### src/rtl/booth_arbiter_if.sv
`default_nettype none
// ============================================================================
// Module : booth_arbiter_if
// Requester handshake plus multiplier-side signals of the Booth arbiter.
// Rev    : 1.0
// ============================================================================
interface booth_arbiter_if #(
    parameter int N = 3
);
    logic             req0;
    logic             req1;
    logic [N-1:0]     m0;
    logic [N-1:0]     q0;
    logic [N-1:0]     m1;
    logic [N-1:0]     q1;
    logic             ack0;
    logic             ack1;
    logic             done0;
    logic             done1;
    logic [2*N-1:0]   res;
    logic             err;
    logic             busy;
    logic             mul_start;
    logic [N-1:0]     mul_m;
    logic [N-1:0]     mul_q;
    logic             mul_fin;
    logic [2*N-1:0]   mul_res;

    modport slave (
        input  req0, req1, m0, q0, m1, q1, mul_fin, mul_res,
        output ack0, ack1, done0, done1, res, err, busy, mul_start, mul_m, mul_q
    );

    modport master (
        output req0, req1, m0, q0, m1, q1, mul_fin, mul_res,
        input  ack0, ack1, done0, done1, res, err, busy, mul_start, mul_m, mul_q
    );
endinterface
`default_nettype wire

### src/rtl/booth_arbiter.sv
`default_nettype none
// ============================================================================
// Module : booth_arbiter
// Round-robin sharing of one sequential Booth multiplier between two requesters.
// Rev    : 1.0
// ============================================================================
module booth_arbiter #(
    parameter int N       = 3,
    parameter int TIMEOUT = 16
) (
    input  wire logic       clk,
    input  wire logic       reset,
    booth_arbiter_if.slave  bus
);
    localparam int                c_WD_W    = (TIMEOUT > 2) ? $clog2(TIMEOUT) : 1;
    localparam logic [c_WD_W-1:0] c_WD_LAST = c_WD_W'(TIMEOUT - 1);

    typedef enum logic [1:0] {
        S_IDLE = 2'd0,
        S_LOAD = 2'd1,
        S_RUN  = 2'd2,
        S_DONE = 2'd3
    } state_t;

    state_t              r_state;
    logic                r_last;
    logic                r_owner;
    logic [c_WD_W-1:0]   r_wd;
    logic                r_ack0;
    logic                r_ack1;
    logic                r_done0;
    logic                r_done1;
    logic [2*N-1:0]      r_res;
    logic                r_err;
    logic                r_busy;
    logic                r_start;
    logic [N-1:0]        r_m;
    logic [N-1:0]        r_q;

    logic                w_any;
    logic                w_gnt;

    // On a tie the requester not served last wins.
    assign w_any = bus.req0 | bus.req1;
    assign w_gnt = (bus.req0 & bus.req1) ? ~r_last : bus.req1;

    always_ff @(posedge clk) begin
        if (reset) begin
            r_state <= S_IDLE;
            r_last  <= 1'b1;
            r_owner <= 1'b0;
            r_wd    <= '0;
            r_ack0  <= 1'b0;
            r_ack1  <= 1'b0;
            r_done0 <= 1'b0;
            r_done1 <= 1'b0;
            r_res   <= '0;
            r_err   <= 1'b0;
            r_busy  <= 1'b0;
            r_start <= 1'b0;
            r_m     <= '0;
            r_q     <= '0;
        end else begin
            r_ack0  <= 1'b0;
            r_ack1  <= 1'b0;
            r_done0 <= 1'b0;
            r_done1 <= 1'b0;
            r_start <= 1'b0;
            case (r_state)
                S_IDLE: begin
                    if (w_any) begin
                        r_owner <= w_gnt;
                        r_m     <= w_gnt ? bus.m1 : bus.m0;
                        r_q     <= w_gnt ? bus.q1 : bus.q0;
                        r_ack0  <= ~w_gnt;
                        r_ack1  <= w_gnt;
                        r_start <= 1'b1;
                        r_busy  <= 1'b1;
                        r_state <= S_LOAD;
                    end
                end
                S_LOAD: begin
                    r_wd    <= '0;
                    r_state <= S_RUN;
                end
                S_RUN: begin
                    r_wd <= r_wd + 1'b1;
                    // A zero watchdog marks the first RUN cycle, where fin may be stale.
                    if ((r_wd != '0) && bus.mul_fin) begin
                        r_res   <= bus.mul_res;
                        r_err   <= 1'b0;
                        r_state <= S_DONE;
                    end else if (r_wd == c_WD_LAST) begin
                        r_res   <= '0;
                        r_err   <= 1'b1;
                        r_state <= S_DONE;
                    end
                end
                S_DONE: begin
                    r_done0 <= ~r_owner;
                    r_done1 <= r_owner;
                    r_last  <= r_owner;
                    r_busy  <= 1'b0;
                    r_state <= S_IDLE;
                end
                default: r_state <= S_IDLE;
            endcase
        end
    end

    assign bus.ack0      = r_ack0;
    assign bus.ack1      = r_ack1;
    assign bus.done0     = r_done0;
    assign bus.done1     = r_done1;
    assign bus.res       = r_res;
    assign bus.err       = r_err;
    assign bus.busy      = r_busy;
    assign bus.mul_start = r_start;
    assign bus.mul_m     = r_m;
    assign bus.mul_q     = r_q;
endmodule
`default_nettype wire

### src/flat_wrapper.sv
// flat-port wrapper written by rule: the top's interface ports become plain ports
module booth_arbiter_flat 
#(
    parameter int N       = 3,
    parameter int TIMEOUT = 16
)
  (clk, reset, bus_req0, bus_req1, bus_m0, bus_q0, bus_m1, bus_q1, bus_mul_fin, bus_mul_res, bus_ack0, bus_ack1, bus_done0, bus_done1, bus_res, bus_err, bus_busy, bus_mul_start, bus_mul_m, bus_mul_q);
  booth_arbiter_if #(.N(N)) bus_i ();
  input  wire logic clk;
  input  wire logic reset;
  input wire logic [$bits(bus_i.req0)-1:0] bus_req0;
  input wire logic [$bits(bus_i.req1)-1:0] bus_req1;
  input wire logic [$bits(bus_i.m0)-1:0] bus_m0;
  input wire logic [$bits(bus_i.q0)-1:0] bus_q0;
  input wire logic [$bits(bus_i.m1)-1:0] bus_m1;
  input wire logic [$bits(bus_i.q1)-1:0] bus_q1;
  input wire logic [$bits(bus_i.mul_fin)-1:0] bus_mul_fin;
  input wire logic [$bits(bus_i.mul_res)-1:0] bus_mul_res;
  output wire logic [$bits(bus_i.ack0)-1:0] bus_ack0;
  output wire logic [$bits(bus_i.ack1)-1:0] bus_ack1;
  output wire logic [$bits(bus_i.done0)-1:0] bus_done0;
  output wire logic [$bits(bus_i.done1)-1:0] bus_done1;
  output wire logic [$bits(bus_i.res)-1:0] bus_res;
  output wire logic [$bits(bus_i.err)-1:0] bus_err;
  output wire logic [$bits(bus_i.busy)-1:0] bus_busy;
  output wire logic [$bits(bus_i.mul_start)-1:0] bus_mul_start;
  output wire logic [$bits(bus_i.mul_m)-1:0] bus_mul_m;
  output wire logic [$bits(bus_i.mul_q)-1:0] bus_mul_q;
  assign bus_i.req0 = bus_req0;
  assign bus_i.req1 = bus_req1;
  assign bus_i.m0 = bus_m0;
  assign bus_i.q0 = bus_q0;
  assign bus_i.m1 = bus_m1;
  assign bus_i.q1 = bus_q1;
  assign bus_i.mul_fin = bus_mul_fin;
  assign bus_i.mul_res = bus_mul_res;
  assign bus_ack0 = bus_i.ack0;
  assign bus_ack1 = bus_i.ack1;
  assign bus_done0 = bus_i.done0;
  assign bus_done1 = bus_i.done1;
  assign bus_res = bus_i.res;
  assign bus_err = bus_i.err;
  assign bus_busy = bus_i.busy;
  assign bus_mul_start = bus_i.mul_start;
  assign bus_mul_m = bus_i.mul_m;
  assign bus_mul_q = bus_i.mul_q;
  booth_arbiter #(.N(N), .TIMEOUT(TIMEOUT)) u_core (.clk(clk), .reset(reset), .bus(bus_i));
endmodule
### config.mk
export PLATFORM = ihp-sg13g2
export DESIGN_NAME = booth_arbiter_flat
export DESIGN_NICKNAME = d
export VERILOG_FILES = /design/src/rtl/booth_arbiter_if.sv /design/src/rtl/booth_arbiter.sv /design/src/flat_wrapper.sv
export SDC_FILE = /design/constraint.sdc
export NUM_CORES = 1
export LEC_CHECK = 0
export BUFFER_PORTS_ARGS = -buffer_cell sg13g2_buf_2
export CORE_MARGIN = 24
export CORE_UTILIZATION = 53
export CTS_BUF_LIST = sg13g2_buf_8
export CTS_CLUSTER_DIAMETER = 50
export DETAILED_ROUTE_END_ITERATION = 10
export PLACE_DENSITY = 0.84
export REMOVE_ABC_BUFFERS = 1
export SETUP_SLACK_MARGIN = 0.3
export SYNTH_ARGS = -nofsm -noshare
export SYNTH_HDL_FRONTEND = slang
export SYNTH_SLANG_ARGS = --single-unit
export TNS_END_PERCENT = 1
### constraint.sdc
create_clock -name clk -period 1.1 [get_ports clk]
set_clock_uncertainty 0.1 [all_clocks]
set_input_delay 0.11 -clock clk [delete_from_list [all_inputs] [get_ports clk]]
set_output_delay 0.11 -clock clk [all_outputs]
set_load 0.03 [all_outputs]
### ihp-sg13g2_excerpts/config.mk
# Some lines of ihp-sg13g2/config.mk
# The design's config.mk overrides what is set with ?=.
export DONT_USE_CELLS += \
sg13g2_lgcp_1 \
sg13g2_sighold \
sg13g2_slgcp_1 \
sg13g2_dfrbp_2
export MIN_ROUTING_LAYER    ?= Metal2
export MAX_ROUTING_LAYER    ?= Metal5
### ihp-sg13g2_excerpts/tech.lef
# Some lines of ihp-sg13g2/lef/sg13g2_tech.lef
LAYER Metal2
  TYPE ROUTING ;
  DIRECTION VERTICAL ;
  PITCH 0.48 ;
  WIDTH 0.20 ;
END Metal2
LAYER Metal3
  TYPE ROUTING ;
  DIRECTION HORIZONTAL ;
  PITCH 0.42 ;
  WIDTH 0.20 ;
END Metal3
LAYER Metal4
  TYPE ROUTING ;
  DIRECTION VERTICAL ;
  PITCH 0.48 ;
  WIDTH 0.20 ;
END Metal4
LAYER Metal5
  TYPE ROUTING ;
  DIRECTION HORIZONTAL ;
  PITCH 0.42 ;
  WIDTH 0.20 ;
END Metal5
# Some lines of ihp-sg13g2/lef/sg13g2_stdcell.lef
SITE CoreSite
  CLASS CORE ;
  SIZE 0.48 BY 3.78 ;
END CoreSite
### ihp-sg13g2_excerpts/setRC.tcl
# Some lines of ihp-sg13g2/setRC.tcl
# Resistance in kohm and capacitance in pF, per um of wire. Final timing uses extracted values instead.
set_layer_rc -layer Metal2 -resistance 2.53519E-03 -capacitance 1.69121E-04
set_layer_rc -layer Metal3 -resistance 1.54329E-03 -capacitance 1.82832E-04
set_layer_rc -layer Metal4 -resistance 6.31424E-04 -capacitance 1.66454E-04
set_layer_rc -layer Metal5 -resistance 6.84051E-04 -capacitance 8.57431E-05
set_wire_rc -signal -resistance 2.07259E-03 -capacitance 1.73072E-04
set_wire_rc -clock -resistance 2.48603E-03 -capacitance 1.44812E-04
### ihp-sg13g2_excerpts/cells.lib
/* Excerpt of the cell library that the flow read, with its values unchanged. It holds, for a
   selection of cell families, the type with the most total area after synthesis of the first run.
   It also covers part of the worst setup path after synthesis of the first run. Some of that path's
   arcs have their delay table, with only the index points near the path's slews and loads. Further
   tables are examples, with their first few index points only. Other cells, attributes and tables
   are omitted. */
/* ihp-sg13g2/lib/sg13g2_stdcell_typ_1p20V_25C.lib */
library (sg13g2_stdcell_typ_1p20V_25C) {
  delay_model : table_lookup;
  capacitive_load_unit (1,pf);
  leakage_power_unit : "1pW";
  time_unit : "1ns";
  voltage_unit : "1V";
  nom_temperature : 25;
  nom_voltage : 1.2;
  operating_conditions (sg13g2_stdcell_typ_1p20V_25C) {
    process : 1;
    temperature : 25;
    voltage : 1.2;
  }
  power_lut_template (POWER_7x7ds1) {
    variable_1 : input_transition_time;
    variable_2 : total_output_net_capacitance;
  }
  lu_table_template (TIMING_DELAY_7x7ds1) {
    variable_1 : input_net_transition;
    variable_2 : total_output_net_capacitance;
  }
  power_lut_template (passive_POWER_7x1ds1) {
    variable_1 : input_transition_time;
  }
  cell (sg13g2_a21oi_1) {
    area : 9.072;
    pin (Y) {
      direction : "output";
      function : "!((A1*A2)+B1)";
      timing () {
        related_pin : "A2";
        timing_sense : negative_unate;
        timing_type : combinational;
        cell_rise (TIMING_DELAY_7x7ds1) {
          index_1 ("0.0186, 0.0966");
          index_2 ("0.001, 0.0234");
          values ( \
            "0.0549455, 0.186451", \
            "0.0831245, 0.219637" \
          );
        }
      }
    }
    pin (A1) {
      direction : "input";
      capacitance : 0.00301392;
    }
    pin (A2) {
      direction : "input";
      capacitance : 0.00304949;
    }
    pin (B1) {
      direction : "input";
      capacitance : 0.00287829;
    }
  }
  cell (sg13g2_a22oi_1) {
    area : 10.8486;
    cell_leakage_power : 138.865;
    pin (Y) {
      direction : "output";
      function : "!((A1*A2)+(B1*B2))";
    }
    pin (A1) {
      direction : "input";
      capacitance : 0.00310361;
    }
    pin (A2) {
      direction : "input";
      capacitance : 0.00309569;
    }
    pin (B1) {
      direction : "input";
      capacitance : 0.00303787;
    }
    pin (B2) {
      direction : "input";
      capacitance : 0.00301539;
    }
  }
  cell (sg13g2_buf_8) {
    area : 23.5872;
    pin (X) {
      direction : "output";
      function : "A";
      timing () {
        related_pin : "A";
        timing_sense : positive_unate;
        timing_type : combinational;
        cell_rise (TIMING_DELAY_7x7ds1) {
          index_1 ("0.0186, 0.0966");
          index_2 ("0.001, 0.1872");
          values ( \
            "0.0558704, 0.128711", \
            "0.0936785, 0.167695" \
          );
        }
      }
    }
    pin (A) {
      direction : "input";
      capacitance : 0.00856578;
    }
  }
  cell (sg13g2_dfrbpq_1) {
    area : 48.9888;
    cell_leakage_power : 510.516;
    pin (Q) {
      direction : "output";
      function : "IQ";
      timing () {
        related_pin : "CLK";
        timing_sense : non_unate;
        timing_type : rising_edge;
        cell_fall (TIMING_DELAY_7x7ds1) {
          index_1 ("0.0186, 0.0966");
          index_2 ("0.0234, 0.039");
          values ( \
            "0.209118, 0.243731", \
            "0.246853, 0.281603" \
          );
        }
      }
    }
    pin (CLK) {
      direction : "input";
      capacitance : 0.00276968;
      internal_power () {
        rise_power (passive_POWER_7x1ds1) {
          index_1 ("0.0186, 0.0966");
          values ( \
            "0.0110468, 0.0106605" \
          );
        }
      }
    }
    pin (D) {
      direction : "input";
      capacitance : 0.00141962;
    }
    pin (RESET_B) {
      direction : "input";
      capacitance : 0.00508666;
    }
    ff (IQ,IQN) {
      clear : "RESET_B'";
      clocked_on : "CLK";
      next_state : "D";
    }
  }
  cell (sg13g2_nand2_1) {
    area : 7.2576;
    cell_leakage_power : 81.2456;
    pin (Y) {
      direction : "output";
      function : "!(A*B)";
      internal_power () {
        related_pin : "B";
        rise_power (POWER_7x7ds1) {
          index_1 ("0.0186, 0.0966");
          index_2 ("0.001, 0.0234, 0.039");
          values ( \
            "0.00191815, 0.00206323, 0.00203896", \
            "0.00176814, 0.00192937, 0.00193448" \
          );
        }
      }
    }
    pin (A) {
      direction : "input";
      capacitance : 0.00288593;
    }
    pin (B) {
      direction : "input";
      capacitance : 0.00297812;
    }
  }
  cell (sg13g2_nand3_1) {
    area : 9.072;
    pin (Y) {
      direction : "output";
      function : "!(A*B*C)";
      timing () {
        related_pin : "C";
        timing_sense : negative_unate;
        timing_type : combinational;
        cell_rise (TIMING_DELAY_7x7ds1) {
          index_1 ("0.0186, 0.0966");
          index_2 ("0.001, 0.0234, 0.039");
          values ( \
            "0.0313866, 0.0958941, 0.139441", \
            "0.0617536, 0.139592, 0.184045" \
          );
        }
        cell_fall (TIMING_DELAY_7x7ds1) {
          index_1 ("0.0186, 0.0966");
          index_2 ("0.001, 0.0234");
          values ( \
            "0.0571511, 0.192513", \
            "0.0828929, 0.223763" \
          );
        }
      }
    }
    pin (A) {
      direction : "input";
      capacitance : 0.00287977;
    }
    pin (B) {
      direction : "input";
      capacitance : 0.00300949;
    }
    pin (C) {
      direction : "input";
      capacitance : 0.00297917;
    }
  }
  cell (sg13g2_or4_1) {
    area : 14.5152;
    pin (X) {
      direction : "output";
      function : "(A+B+C+D)";
      timing () {
        related_pin : "B";
        timing_sense : positive_unate;
        timing_type : combinational;
        cell_fall (TIMING_DELAY_7x7ds1) {
          index_1 ("0.0186, 0.0966");
          index_2 ("0.001, 0.0234");
          values ( \
            "0.181325, 0.268258", \
            "0.207851, 0.294941" \
          );
        }
      }
    }
    pin (A) {
      direction : "input";
      capacitance : 0.00258785;
    }
    pin (B) {
      direction : "input";
      capacitance : 0.00249715;
    }
    pin (C) {
      direction : "input";
      capacitance : 0.00246439;
    }
    pin (D) {
      direction : "input";
      capacitance : 0.00238229;
    }
  }
}
# Use of the excerpt's cells after synthesis of the first run
[synth_cells_by_type] cell_type="dfrbpq_1" n=27 area_um2=1322.7
[synth_cells_by_type] cell_type="nand2_1" n=26 area_um2=188.7
[synth_cells_by_type] cell_type="a22oi_1" n=9 area_um2=97.6
[synth_cells_by_type] cell_type="buf_8" n=4 area_um2=94.3
[synth_cells_by_type] cell_type="a21oi_1" n=10 area_um2=90.7
[synth_cells_by_type] cell_type="nand3_1" n=8 area_um2=72.6
[synth_cells_by_type] cell_type="or4_1" n=1 area_um2=14.5
[synth_cells_by_type] cell_type="other types (16)" n=45 area_um2=422.8
[synth_cells_by_type] cell_type="all cells" n=130 area_um2=2303.9

# Slew, load and delay along the worst setup path after synthesis of the first run
# OpenSTA, ideal clock, no wires.
[synth_path_start] kind="register to register" launch_clk_at_ns=0.0000
[synth_path_arcs] cell_type="dfrbpq_1" pins="CLK to Q" edge_in_out="rise to fall" input_transition_ns=0.0000 fanout=8 load_cap_pF=0.0254 cell_delay_ns=0.2046
[synth_path_arcs] cell_type="or4_1" pins="B to X" edge_in_out="fall to fall" input_transition_ns=0.0847 fanout=2 load_cap_pF=0.0053 cell_delay_ns=0.2206
[synth_path_arcs] cell_type="nand3_1" pins="C to Y" edge_in_out="fall to rise" input_transition_ns=0.0496 fanout=1 load_cap_pF=0.0087 cell_delay_ns=0.0675
[synth_path_arcs] cell_type="buf_8" pins="A to X" edge_in_out="rise to rise" input_transition_ns=0.0601 fanout=7 load_cap_pF=0.0217 cell_delay_ns=0.0842
[synth_path_arcs] cell_type="nand3_1" pins="C to Y" edge_in_out="rise to fall" input_transition_ns=0.0262 fanout=1 load_cap_pF=0.0030 cell_delay_ns=0.0718
[synth_path_arcs] cell_type="a21oi_1" pins="A2 to Y" edge_in_out="fall to rise" input_transition_ns=0.0707 fanout=1 load_cap_pF=0.0014 cell_delay_ns=0.0762
[synth_path_end] t_arrival_ns=0.7249 required_ns=0.8766 path_slack_ns=0.1517

==> out/results.txt, run 1 <==
In the final layout, flip-flops and latches occupy 0.001332 mm2. The power density normalized to cell area came out at 747.3 mW/mm2. The logs give 0 for the count of final hold-check violations and 0.93 ns for the data arrival time of the critical path. Summing the sequential cell areas from Yosys gives 57.41% of the chip area.

The switching share of power was 17.54%. Setup repair after global routing could not meet its margin everywhere. The run gives 0.9927 GHz as the peak clock frequency supported by timing.

The mean area per synthesized cell was 17.73 um2; the total wire length after detailed routing was 4792 um. Synthesis produced a netlist whose cell count is 130. Metal4 wire length: 169 um. The tools report the reg-to-reg critical path startpoint as u_core.r_state[0]$_SDFFE_PP0P_.

Cells fill 74.95% of the core in the end. STA classifies the critical path startpoint as a register. The die span in x was 113.9 um; the number of hold buffers added after CTS was 0. In this run the core area contains 16 standard-cell rows. Setup violations remaining at the end of the flow were counted as 0.

The tools report the global-route usage over all layers as 5.058%. After layout, the worst path uses 91.58% of the clock period. The pin count of the biggest net entering global routing came out at 9. The tools report the start point of the worst min-delay path as bus_mul_res[5]. The logs give 0 for the number of antenna violations at the first check in global routing and 0.01298 mm2 for the die area. The number of antenna diodes in the final layout is 0. The max-fanout violation count was 0; the number of max-cap violations was 0.

Counting the buffers created by CTS gives 5. In this run the deepest clock path goes through 2 buffers. The minimum setup slack in the final design was 0.09260 ns. VDD sags by at most 6.982 mV. The worst hold path terminates at u_core.bus.res[5]$_SDFFE_PP0P_.

The worst slew slack as a fraction of its limit came out at 92.90%. At the end of the flow, the number of nets in the layout was 232. For this block, the initial DRC count from the detailed router was 108. Using the TritonRoute via totals, the vias-per-cell ratio works out to 5.264. The sequential cell fraction of total power was 64.2%; the placer's final routability congestion estimate was 0.5303. The logs give 0.09 ns for the internal reg-to-reg setup slack and 1 for the synthesis warning total.

Worst-margin pin slew: 0.1779 ns. The clock tree synthesis step divided the H-tree into 2 levels. The Metal2 layer wirelength in the final routing came out at 2647 um. For the total count of max-transition violations in the final report, the log shows 0.

The run gives 42 as the number of placed I/O pins. The clock root buffer is sg13g2_buf_8. Adding up every negative setup slack in the final design gives 0 ns.

The worst-skew pair later-pin latency is 0.14 ns. Counting distinct cell types in the post-synthesis netlist gives 23. The count of state elements after synthesis came out at 27. Once detail routing completed, the nets flagged for antenna violations numbered 0.

The count of TritonRoute iterations in the first routing pass came out at 4. Measured in cells, the most critical reg-to-reg path has a length of 5. The first global-routing pass estimated 6940 um of wire. The tools report the tap cell count as 0. The synthesized netlist occupies a cell area of 0.002304 mm2. By startpoint and endpoint, the worst setup path is classified as register to register.

The worst hold path passes through 3 cells. In this run the tool buffered the top-level ports with 41 buffer cells. Detailed routing inserted a total of 1095 vias.

STA classifies the critical path endpoint as a register. The worst path required time came out at 1.02 ns. After detailed routing, the average wire length per cell comes to 23.04 um.

The worst hold path belongs to the class input pin to register. The total number of clock tree sinks is 27. Summed over all cells, the static leakage comes to 80.27 nW. The flow ran to the end, and the final reports show no timing, DRC or antenna violations. Once the floorplan was initialized, standard cells occupied 57.94% of the core. Setup slack at placement: 0.05079 ns. Filler cell count: 186. Counting I/O delays and the setup requirement, the final critical path takes 1.007 ns. Once detailed placement completed, the half-perimeter wirelength came to 3676 um. The largest fanout on the critical path is 7. The power share of the combinational group was 10.4%.

The die is 113.9 um tall. After floorplanning, the core was sized to cover 0.003977 mm2. The worst register-to-register path ends at u_core.r_wd[1]$_SDFFE_PP0P_. The synthesis-to-finish area growth is 29.37%, and the number of global-route vias before repair is 1098. The combined area of the multi-input logic cells was 823.7 um2; the share of cells above drive strength 1 was 28.85%.

Clock-pin slew was measured on the worst setup and hold paths at 0.03 ns. Cell internal power was estimated by the tool at 0.001837 W. Detailed routing placed a total of 1964 um of wire on Metal3. For this run the aggregate overflow at the end of global routing stands at 0. For the power share of the clock group, the log shows 25.4%.

In this run the power spent charging and discharging nets is 0.0003908 W. Final hold analysis gives a worst-case slack of 0.03772 ns. TritonCTS built the clock tree.

The remaining design rule violation count is 0.
## final cells by class
type	count	area share (%)
clock buffers	5	3.956
clock inverters	1	0.1826
inverters	4	0.7304
multi-input cells	89	27.63
flip-flops and latches	27	44.67
tie cells	27	6.573
repair buffers	55	16.25
## per-stage QoR
step	power (W)	instances	cell area [um2]
floorplan	0.001558	147	2353
finish	0.002228	208	2981
global route	0.002297	208	2981
detailed placement	0.001656	196	2785
CTS	0.002232	205	2952
global placement	0.001647	196	2785
## layout by cell type, fill, tap and decap left out, types with 3 or more instances in the layout
master,n
sg13g2_tiehi,27
sg13g2_nand3_1,8
sg13g2_nor2b_1,3
sg13g2_dfrbpq_1,22
sg13g2_dfrbpq_2,5
sg13g2_nor3_1,4
sg13g2_buf_8,5
sg13g2_buf_2,43
sg13g2_buf_1,11
sg13g2_o21ai_1,4
sg13g2_inv_1,5
sg13g2_nor2_1,5
sg13g2_nand2_1,26
sg13g2_or2_1,3
sg13g2_a21oi_1,9
sg13g2_nand2b_1,4
sg13g2_a22oi_1,9
## synth_stat cells
master / count / area share, %
sg13g2_nand2_1: 26 / 8.2
sg13g2_xor2_1: 1 / 0.63
sg13g2_or2_1: 4 / 1.6
sg13g2_nand3_1: 8 / 3.2
sg13g2_nand2b_1: 4 / 1.6
sg13g2_o21ai_1: 4 / 1.6
sg13g2_nand3b_1: 1 / 0.55
sg13g2_buf_8: 4 / 4.1
sg13g2_a21oi_1: 10 / 3.9
sg13g2_tiehi: 1 / 0.32
sg13g2_inv_1: 4 / 0.95
sg13g2_nor2b_1: 4 / 1.6
sg13g2_nor3_2: 1 / 0.71
sg13g2_a21o_1: 1 / 0.55
sg13g2_a22oi_1: 9 / 4.2
sg13g2_a21oi_2: 1 / 0.63
sg13g2_nor3_1: 4 / 1.6
sg13g2_buf_2: 5 / 2.0
sg13g2_or4_1: 1 / 0.63
sg13g2_dfrbpq_1: 27 / 57
sg13g2_nand4_1: 2 / 0.95
sg13g2_and3_1: 3 / 1.7
sg13g2_nor2_1: 5 / 1.6
## worst max path at each step
stage / start / end / slack, ns / cells past startpoint
floorplan: u_core.r_state[1]$_SDFFE_PP0P_ / u_core.r_state[0]$_SDFFE_PP0P_ / 0.08 / 4
CTS: u_core.r_wd[1]$_SDFFE_PP0P_ / u_core.bus.res[4]$_SDFFE_PP0P_ / 0.13 / 5
global route: u_core.r_state[0]$_SDFFE_PP0P_ / u_core.r_wd[1]$_SDFFE_PP0P_ / 0.03 / 5
finish: u_core.r_state[0]$_SDFFE_PP0P_ / u_core.r_wd[1]$_SDFFE_PP0P_ / 0.09 / 5
global placement: u_core.r_state[1]$_SDFFE_PP0P_ / u_core.r_wd[3]$_SDFFE_PP0P_ / 0.09 / 5
detailed placement: u_core.r_state[1]$_SDFFE_PP0P_ / u_core.r_wd[3]$_SDFFE_PP0P_ / 0.05 / 5
## cell families after synthesis
kind of cell / after synthesis / share of synthesized area (%)
flip-flops: 27 / 57.41
AND/OR/NAND/NOR: 63 / 23.70
other: 1 / 0.3150
XOR/XNOR: 1 / 0.6300
AO/OA/AOI/OAI: 25 / 10.93
buffers and inverters: 13 / 7.009
## registers in the layout (all words and copies together) (netlist names)
| signal | cells |
|---|---|
| u_core.bus.mul_start | 1 |
| u_core.r_owner | 1 |
| u_core.bus.ack0 | 1 |
| u_core.bus.mul_q | 3 |
| u_core.bus.busy | 1 |
| u_core.bus.ack1 | 1 |
| u_core.bus.mul_m | 3 |
| u_core.r_last | 1 |
| u_core.r_state | 2 |
| u_core.bus.done0 | 1 |
| u_core.bus.done1 | 1 |
| u_core.bus.err | 1 |
| u_core.r_wd | 4 |
| u_core.bus.res | 6 |
## critical path: stages, from the launching register on
cell and delay (ns):
sg13g2_dfrbpq_2 0.23, sg13g2_buf_1 0.14, sg13g2_buf_1 0.16, sg13g2_o21ai_1 0.11
sg13g2_a22oi_1 0.10, sg13g2_nor2_1 0.05
## power by group through the flow
| stage | clock network (W) | registers, W | logic, W |
|---|---|---|---|
| after global placement | 0 | 0.00143 | 0.000214 |
| after floorplan | 0 | 0.00148 | 0.0000795 |
| final | 0.000567 | 0.00143 | 0.000232 |
| after CTS | 0.000578 | 0.00143 | 0.000224 |
| after global routing | 0.000608 | 0.00143 | 0.000255 |
| after detailed placement | 0 | 0.00144 | 0.000218 |
## metal layers
layer	vias to the layer above	part of all wire (%)	GRT usage (%)
Metal1	591	-	-
Metal2	465	55	13.36
Metal3	37	41	7.570
Metal4	2	3.5	0
Metal5	-	0.23	0
## repair_timing
| item | CTS | global route |
|---|---|---|
| setup buffers | 3 | 3 |
| pin swaps | 4 | 4 |
| gates resized for setup | 10 | 2 |
| setup endpoints to repair | 25 | 24 |
Power figures use the tool's default switching activity.
==> run 2, diff against run 1 <==
--- a/config.mk
+++ b/config.mk
@@ -13,7 +13,6 @@
 export DETAILED_ROUTE_END_ITERATION = 10
 export PLACE_DENSITY = 0.84
 export REMOVE_ABC_BUFFERS = 1
-export SETUP_SLACK_MARGIN = 0.3
 export SYNTH_ARGS = -nofsm -noshare
 export SYNTH_HDL_FRONTEND = slang
 export SYNTH_SLANG_ARGS = --single-unit
==> out/results.txt, run 2 (synthesis gave the netlist of run 1 again) <==
The flow ran to the end, and the final reports show no timing, DRC or antenna violations. The number of placement rows came out at 16 (unchanged). The worst slew slack as a fraction of its limit is 93.37% (was 92.90%).

The vertical extent of the die was 113.9 um (unchanged); the deepest clock path buffer count was 2 (unchanged). The reg-to-reg critical path startpoint is u_core.r_wd[2]$_SDFFE_PP0P_ (was u_core.r_state[0]$_SDFFE_PP0P_). The share of cells above drive strength 1 is 28.22% (was 28.85%), and the count of TritonRoute iterations in the first routing pass is 4 (unchanged). The clock edge transition at the registers on the reported setup and hold paths came out at 0.03 ns (about the same). The run gives 0 (unchanged) as the number of hold buffers added after CTS. The internal reg-to-reg setup slack came out at 0.09 ns (about the same). The run gives 0.5303 (unchanged) as the placer's final routability congestion estimate.

The wire length of the first global-routing pass was 6573 um (was 6940 um). The worst path required time was 1.01 ns (was 1.02 ns); the remaining design rule violation count was 0 (unchanged). For the starting density of the core, the log shows 57.94% (unchanged). The number of antenna violations at the first check in global routing was 0 (unchanged). Number of flip-flops under the largest register name: 6 (unchanged). The area of the core was 0.003977 mm2 (unchanged).

The startpoint type of the worst setup path is a register (unchanged). The filler cell count was 191 (was 186); the die span in x was 113.9 um (unchanged). The cell depth of the worst hold path was 3 (unchanged).

The number of buffers created by CTS came out at 5 (unchanged). The setup slack at placement came out at 0.05079 ns (unchanged). Class of the most critical setup path: register to register (unchanged).

The synthesis-to-finish area growth is 27.09% (was 29.37%), and the total wire length after detailed routing is 4421 um (was 4792 um). The minimum setup slack in the final design was 0.09425 ns (was 0.09260 ns); the final critical-path required period was 1.006 ns (was 1.007 ns). Cell-by-cell trace of the critical path: or4_1, nand3_1, buf_2, nand3_1, a21oi_1 (was buf_1, buf_1, o21ai_1, a22oi_1, nor2_1).

The die area was 0.01298 mm2 (unchanged). For the net count of the finished layout, the log shows 226 (was 232). For the worst-skew pair later-pin latency, the log shows 0.14 ns (about the same). The sort of element at the end of the critical path is a register (unchanged). Routed length per placed instance: 21.89 um (was 23.04 um).

Critical register-to-register path endpoint: u_core.bus.res[4]$_SDFFE_PP0P_ (was u_core.r_wd[1]$_SDFFE_PP0P_). Setup repair after global routing left no endpoint under its margin. The power density normalized to cell area is 758.0 mW/mm2 (was 747.3 mW/mm2). Most frequent cell on the critical path: sg13g2_nand3_1 (was sg13g2_buf_1).

For the cell total after placement, the log shows 196 (unchanged). The number of antenna diodes was 0 (unchanged). The logs give 0 (was 3) for the post-CTS setup-driven buffer insertion count and 73.63% (was 74.95%) for the fraction of the core area covered by cells at the end of the flow.

TritonCTS built the clock tree. The logs give 0 (unchanged) for the max-fanout violation count and 1037 (was 1095) for the count of vias placed by the detailed router. Total overflow reported by the global router: 0 (unchanged). The HPWL after detailed placement is 3676 um (unchanged), and the stage delay of the slowest cell on the critical path is 0.22 ns (was 0.23 ns). The run gives 0.92 ns (was 0.93 ns) as the data arrival time of the critical path. For the total negative setup slack, the log shows 0 ns (unchanged). Commonest non-fill, non-tap cell in the layout: sg13g2_buf_2 (unchanged). The via density per instance was 5.134 (was 5.264). The capture endpoint of the worst hold path was u_core.bus.res[5]$_SDFFE_PP0P_ (unchanged). The run gives 4.768% (was 5.058%) as the global-route usage over all layers. The final-report setup violation count came out at 0 (unchanged). The peak clock frequency supported by timing is 0.9943 GHz (was 0.9927 GHz), and the largest fanout on the critical path is 7 (unchanged). The depth of the worst register-to-register path is 5 (unchanged). The run gives 27 (unchanged) as the total number of clock tree sinks.

The post-route worst hold slack is 0.03912 ns (was 0.03772 ns). For the worst vdd rail ir drop, the log shows 7.098 mV (was 6.982 mV). The number of global-route vias before repair was 1079 (was 1098); the number of buffers inserted by port buffering was 41 (unchanged).

Most frequent cells in the layout: sg13g2_buf_2 (43), sg13g2_tiehi (27), sg13g2_nand2_1 (26) (unchanged). The tap cell count came out at 0 (unchanged). The tools report the static leakage as 82.95 nW (was 80.27 nW). Number of max-cap violations: 0 (unchanged).

Post-route antenna net violation count: 0 (unchanged). Kind of path behind the tightest hold check: input pin to register (unchanged). The final period utilization is 91.43% (was 91.58%).

The tools report the clock root buffer as sg13g2_buf_8 (unchanged). The pin count of the biggest net entering global routing is 9 (unchanged). The count of final hold-check violations is 0 (unchanged). Start point of the worst min-delay path: bus_mul_res[5] (unchanged). The cell with the biggest individual delay on the critical path is sg13g2_or4_1 (was sg13g2_dfrbpq_2).

The worst-margin pin slew works out to 0.1662 ns (was 0.1779 ns). For the total count of max-transition violations in the final report, the log shows 0 (unchanged). For the number of levels the H-tree was split into, the log shows 2 (unchanged). The non-filler instance count after layout came out at 202 (was 208). The initial DRC count is 64 (was 108), and the number of placed I/O pins is 42 (unchanged).
## run 2: metrics by stage
stage          total power (W)  cell area, um2
6_report              0.002220            2928
5_1_grt               0.002290            2928
3_5_place_dp          0.001656            2785
3_3_place_gp          0.001647            2785
2_1_floorplan         0.001558            2353
4_1_cts               0.002222            2908
## run 2: critical path, delay by kind of cell, from the launching register on
kind                   cells  cell delay [ns]
AOI/OAI and AO/OA          1             0.09
buffers and inverters      1             0.11
and+or+nand+nor            3             0.37
DFF                        1             0.20
## run 2: worst max-delay path by stage
| stage | slack (ns) | startpoint | end |
|---|---|---|---|
| global route | 0.006 | u_core.r_wd[2]$_SDFFE_PP0P_ | u_core.bus.res[4]$_SDFFE_PP0P_ |
| floorplan | 0.08 | u_core.r_state[1]$_SDFFE_PP0P_ | u_core.r_state[0]$_SDFFE_PP0P_ |
| CTS | 0.04 | u_core.r_state[1]$_SDFFE_PP0P_ | u_core.r_wd[3]$_SDFFE_PP0P_ |
| finish | 0.09 | u_core.r_wd[2]$_SDFFE_PP0P_ | u_core.bus.res[4]$_SDFFE_PP0P_ |
| detailed placement | 0.05 | u_core.r_state[1]$_SDFFE_PP0P_ | u_core.r_wd[3]$_SDFFE_PP0P_ |
| global placement | 0.09 | u_core.r_state[1]$_SDFFE_PP0P_ | u_core.r_wd[3]$_SDFFE_PP0P_ |
## run 2: layout make-up
cell class	count	area (um2)	area share, %
Clock inverter	1	5.443	0.1859
Clock buffer	5	117.9	4.027
Sequential cell	27	1330	45.42
Timing Repair Buffer	49	440.9	15.06
Inverter	4	21.77	0.7435
Tie cell	27	196.0	6.691
Multi-Input combinational cell	89	816.5	27.88
## run 2: power breakdown
part / internal, W / switching (W)
sequential: 0.00140 / 0.0000255
combinational: 0.0000919 / 0.000133
clock: 0.000338 / 0.000228
total: 0.00183 / 0.000386
## run 2: layer usage
layer | wire length (um) | vias to the layer above | track usage, %
Metal1 | - | 577 | -
Metal2 | 2438 | 437 | 12.06
Metal3 | 1903 | 23 | 7.542
Metal4 | 79 | 0 | 0
Metal5 | 0 | - | 0
## run 2: repair_timing
| action | 4_1_cts | 5_1_grt |
|---|---|---|
| endpoints found under the setup margin | 0 | 4 |
| gates resized for setup | 0 | 9 |
| hold endpoints to repair | 0 | 0 |
==> run 3, diff against run 2 <==
--- a/config.mk
+++ b/config.mk
@@ -6,12 +6,15 @@
 export NUM_CORES = 1
 export LEC_CHECK = 0
 export BUFFER_PORTS_ARGS = -buffer_cell sg13g2_buf_2
+export CELL_PAD_IN_SITES_DETAIL_PLACEMENT = 1
+export CELL_PAD_IN_SITES_GLOBAL_PLACEMENT = 2
+export CORE_ASPECT_RATIO = 0.7
 export CORE_MARGIN = 24
-export CORE_UTILIZATION = 53
+export CORE_UTILIZATION = 34
 export CTS_BUF_LIST = sg13g2_buf_8
 export CTS_CLUSTER_DIAMETER = 50
 export DETAILED_ROUTE_END_ITERATION = 10
-export PLACE_DENSITY = 0.84
+export PLACE_DENSITY = 0.83
 export REMOVE_ABC_BUFFERS = 1
 export SYNTH_ARGS = -nofsm -noshare
 export SYNTH_HDL_FRONTEND = slang
==> out/results.txt, run 3 (synthesis gave the netlist of run 1 again) <==
The logs give 0 (unchanged) for the count of final hold-check violations and 0 (unchanged) for the post-route antenna net violation count. The share of cells above drive strength 1 was 26.96% (was 28.22%); the data arrival time of the critical path was 0.93 ns (was 0.92 ns). The power density normalized to cell area is 758.4 mW/mm2 (was 758.0 mW/mm2). The number of placed I/O pins came out at 42 (unchanged).

The final period utilization works out to 92.14% (was 91.43%). The run gives 0 (unchanged) as the max-fanout violation count. The remaining design rule violation count is 0 (unchanged). The tools report the clock root buffer as sg13g2_buf_8 (unchanged). The tools report the sort of element at the end of the critical path as a register (unchanged).

Reg-to-reg critical path startpoint: u_core.r_wd[3]$_SDFFE_PP0P_ (was u_core.r_wd[2]$_SDFFE_PP0P_). Depth of the worst register-to-register path: 5 (unchanged). The end point of the critical path is u_core.bus.res[0]$_SDFFE_PP0P_ (was u_core.bus.res[4]$_SDFFE_PP0P_). The number of buffers inserted by port buffering works out to 41 (unchanged). The logs give 0 (unchanged) for the final-report setup violation count and 0.01711 mm2 (was 0.01298 mm2) for the die area.

The peak clock frequency supported by timing is 0.9866 GHz (was 0.9943 GHz), and the count of vias placed by the detailed router is 1017 (was 1037). The static leakage is 205.2 nW (was 82.95 nW). The class of the most critical setup path was register to register (unchanged). The initial DRC count was 30 (was 64). The tools report the HPWL after detailed placement as 4140 um (was 3676 um).

The tools report the critical register-to-register path endpoint as u_core.bus.res[0]$_SDFFE_PP0P_ (was u_core.bus.res[4]$_SDFFE_PP0P_). Setup repair after global routing left no endpoint under its margin. For the number of hold buffers added after CTS, the log shows 0 (unchanged). Largest fanout on the critical path: 7 (unchanged). The clock edge transition at the registers on the reported setup and hold paths came out at 0.03 ns (about the same). The logs give 5 (unchanged) for the number of buffers created by CTS and 0 (unchanged) for the number of antenna violations at the first check in global routing.

The run gives 0 (unchanged) as the total count of max-transition violations in the final report. The setup slack at placement is 0.05708 ns (was 0.05079 ns), and the number of levels the H-tree was split into is 2 (unchanged). Most frequent cells in the layout: sg13g2_buf_2 (45), sg13g2_dfrbpq_1 (27), sg13g2_tiehi (27) (was sg13g2_buf_2 (43), sg13g2_tiehi (27), sg13g2_nand2_1 (26)).

The run gives 1.02 ns (was 1.01 ns) as the worst path required time. Synthesis-to-finish area growth: 27.48% (was 27.09%). The startpoint type of the worst setup path was a register (unchanged). TritonCTS built the clock tree.

Area of the core: 0.006292 mm2 (was 0.003977 mm2). The flow ran to the end, and the final reports show no timing, DRC or antenna violations. The count of TritonRoute iterations in the first routing pass is 2 (was 4), and the total stage count of the critical path is 5 (unchanged). The run gives 27 (unchanged) as the total number of clock tree sinks. The worst-margin pin slew is 0.1761 ns (was 0.1662 ns), and the total overflow reported by the global router is 0 (unchanged). The run gives 10.3% (was 10.1%) as the power share of the combinational group. The worst-skew pair later-pin latency is 0.15 ns (was 0.14 ns), and the routed length per placed instance is 24.62 um (was 21.89 um).

The non-filler instance count after layout came out at 204 (was 202). The total negative setup slack was 0 ns (unchanged). The vertical extent of the die is 116.9 um (was 113.9 um), and the starting density of the core is 36.62% (was 57.94%). Cell-by-cell trace of the critical path: or4_1, nand3_1, buf_4, nand3_1, a21oi_1 (was or4_1, nand3_1, buf_2, nand3_1, a21oi_1). The pin count of the biggest net entering global routing came out at 9 (unchanged).

The stage delay of the slowest cell on the critical path is 0.24 ns (was 0.22 ns). For the deepest clock path buffer count, the log shows 2 (unchanged). The number of max-cap violations was 0 (unchanged).

The switching share of power is 17.87% (was 17.41%), and the filler cell count is 441 (was 191). Global-route usage over all layers: 4.209% (was 4.768%). The internal cell power was 0.001830 W (was 0.001833 W); the via density per instance was 4.985 (was 5.134). Commonest non-fill, non-tap cell in the layout: sg13g2_buf_2 (unchanged). The minimum setup slack in the final design is 0.08645 ns (was 0.09425 ns), and the number of placement rows is 17 (was 16).

The number of flip-flops under the largest register name is 6 (unchanged), and the power share of the clock group is 25.8% (was 25.5%). The die span in x was 146.4 um (was 113.9 um). For the internal reg-to-reg setup slack, the log shows 0.09 ns (about the same).

Kind of cell with the highest combined delay on the critical path: simple AND/OR/NAND/NOR gates (unchanged). For the worst slew slack as a fraction of its limit, the log shows 92.98% (was 93.37%). Worst vdd rail ir drop: 4.981 mV (was 7.098 mV). The switching power total was 0.0003980 W (was 0.0003865 W); the sequential cell fraction of total power was 63.9% (was 64.4%). The placer's final routability congestion estimate is 0.4914 (was 0.5303). The worst setup path startpoint was u_core.r_wd[3]$_SDFFE_PP0P_ (was u_core.r_wd[2]$_SDFFE_PP0P_). Net count of the finished layout: 228 (was 226). The cell total after placement is 198 (was 196).

The count of buffer and inverter cells on the critical path was 1 (unchanged); the number of global-route vias before repair was 1155 (was 1079). For the number of antenna diodes, the log shows 0 (unchanged). The cell with the biggest individual delay on the critical path was sg13g2_or4_1 (unchanged).

Final critical-path required period: 1.014 ns (was 1.006 ns). Wire length of the first global-routing pass: 7840 um (was 6573 um). The kind of path behind the tightest hold check was input pin to register (unchanged). The total wire length after detailed routing was 5023 um (was 4421 um). Most frequent cell on the critical path: sg13g2_nand3_1 (unchanged). The tap cell count came out at 0 (unchanged).
==> run 3: cell types whose count changed in the layout (fill, tap and decap cells not counted) <==
cell,change
sg13g2_dfrbpq_1,+4
sg13g2_dfrbpq_2,-4
sg13g2_buf_2,+2
sg13g2_nor2b_1,+1
sg13g2_nor2b_2,-1
sg13g2_or2_1,-1
sg13g2_or2_2,+1
==> run 3: power groups by stage <==
| stage | logic (W) | registers (W) | clock network (W) |
|---|---|---|---|
| floorplan | 0.0000795 | 0.00148 | 0 |
| global placement | 0.000222 | 0.00143 | 0 |
| detailed placement | 0.000229 | 0.00144 | 0 |
| CTS | 0.000230 | 0.00142 | 0.000590 |
| global route | 0.000255 | 0.00143 | 0.000629 |
| finish | 0.000229 | 0.00142 | 0.000575 |
==> run 3: tightest hold or removal path, cell delays in order <==
cell	delay, ns
sg13g2_buf_2	0.06
sg13g2_nand2_1	0.03
sg13g2_a21oi_1	0.05
==> run 3: timing repair <==
item	in CTS	in global routing
endpoints found under the hold margin	0	0
setup buffers	0	0
endpoints found under the setup margin	0	4
gates resized for setup	0	5
==> run 3: layer usage <==
metal   wire, um  vias up  global-route usage (%)  part of all wire (%)
Metal1         -      583                       -                     -
Metal2      2792      428                   10.20                    56
Metal3      2205        6                   6.985                    44
Metal4        25        0                       0                  0.50
Metal5         0        -                       0                     0
==> run 3: how the worst min path moves through the flow <==
stage,startpoint,endpoint,slack [ns],cells past startpoint
2_1_floorplan,reset,u_core.bus.res[0]$_SDFFE_PP0P_,0.06,1
3_3_place_gp,u_core.r_owner$_SDFFE_PP0P_,u_core.bus.done0$_SDFF_PP0_,0.16,1
3_5_place_dp,u_core.r_owner$_SDFFE_PP0P_,u_core.bus.done0$_SDFF_PP0_,0.17,1
4_1_cts,bus_mul_res[2],u_core.bus.res[2]$_SDFFE_PP0P_,0.03,3
5_1_grt,bus_mul_res[2],u_core.bus.res[2]$_SDFFE_PP0P_,0.03,3
6_report,bus_mul_res[2],u_core.bus.res[2]$_SDFFE_PP0P_,0.03,3
==> run 3: area by class of cell <==
cell class                 count  area, um2  share of cell area [%]
multi-input combinational     89      814.7                   27.73
clock buffer                   5      117.9                   4.015
clock inverter                 1      5.443                  0.1853
inverter                       4      21.77                  0.7412
timing repair buffer          51      459.0                   15.63
tie                           27      196.0                   6.671
sequential                    27       1323                   45.03
==> run 3: metrics by stage <==
| stage | area (um2) | utilization [%] | hold WS [ns] | total power [W] |
|---|---|---|---|---|
| after floorplan | 2353 | - | 0.06272 | 0.001558 |
| after global placement | 2807 | 44.61 | 0.1638 | 0.001656 |
| after detailed placement | 2807 | 44.61 | 0.1750 | 0.001665 |
| after CTS | 2930 | 46.57 | 0.03008 | 0.002245 |
| after global routing | 2938 | 46.68 | 0.03238 | 0.002312 |
| final | 2938 | 46.68 | 0.03276 | 0.002228 |
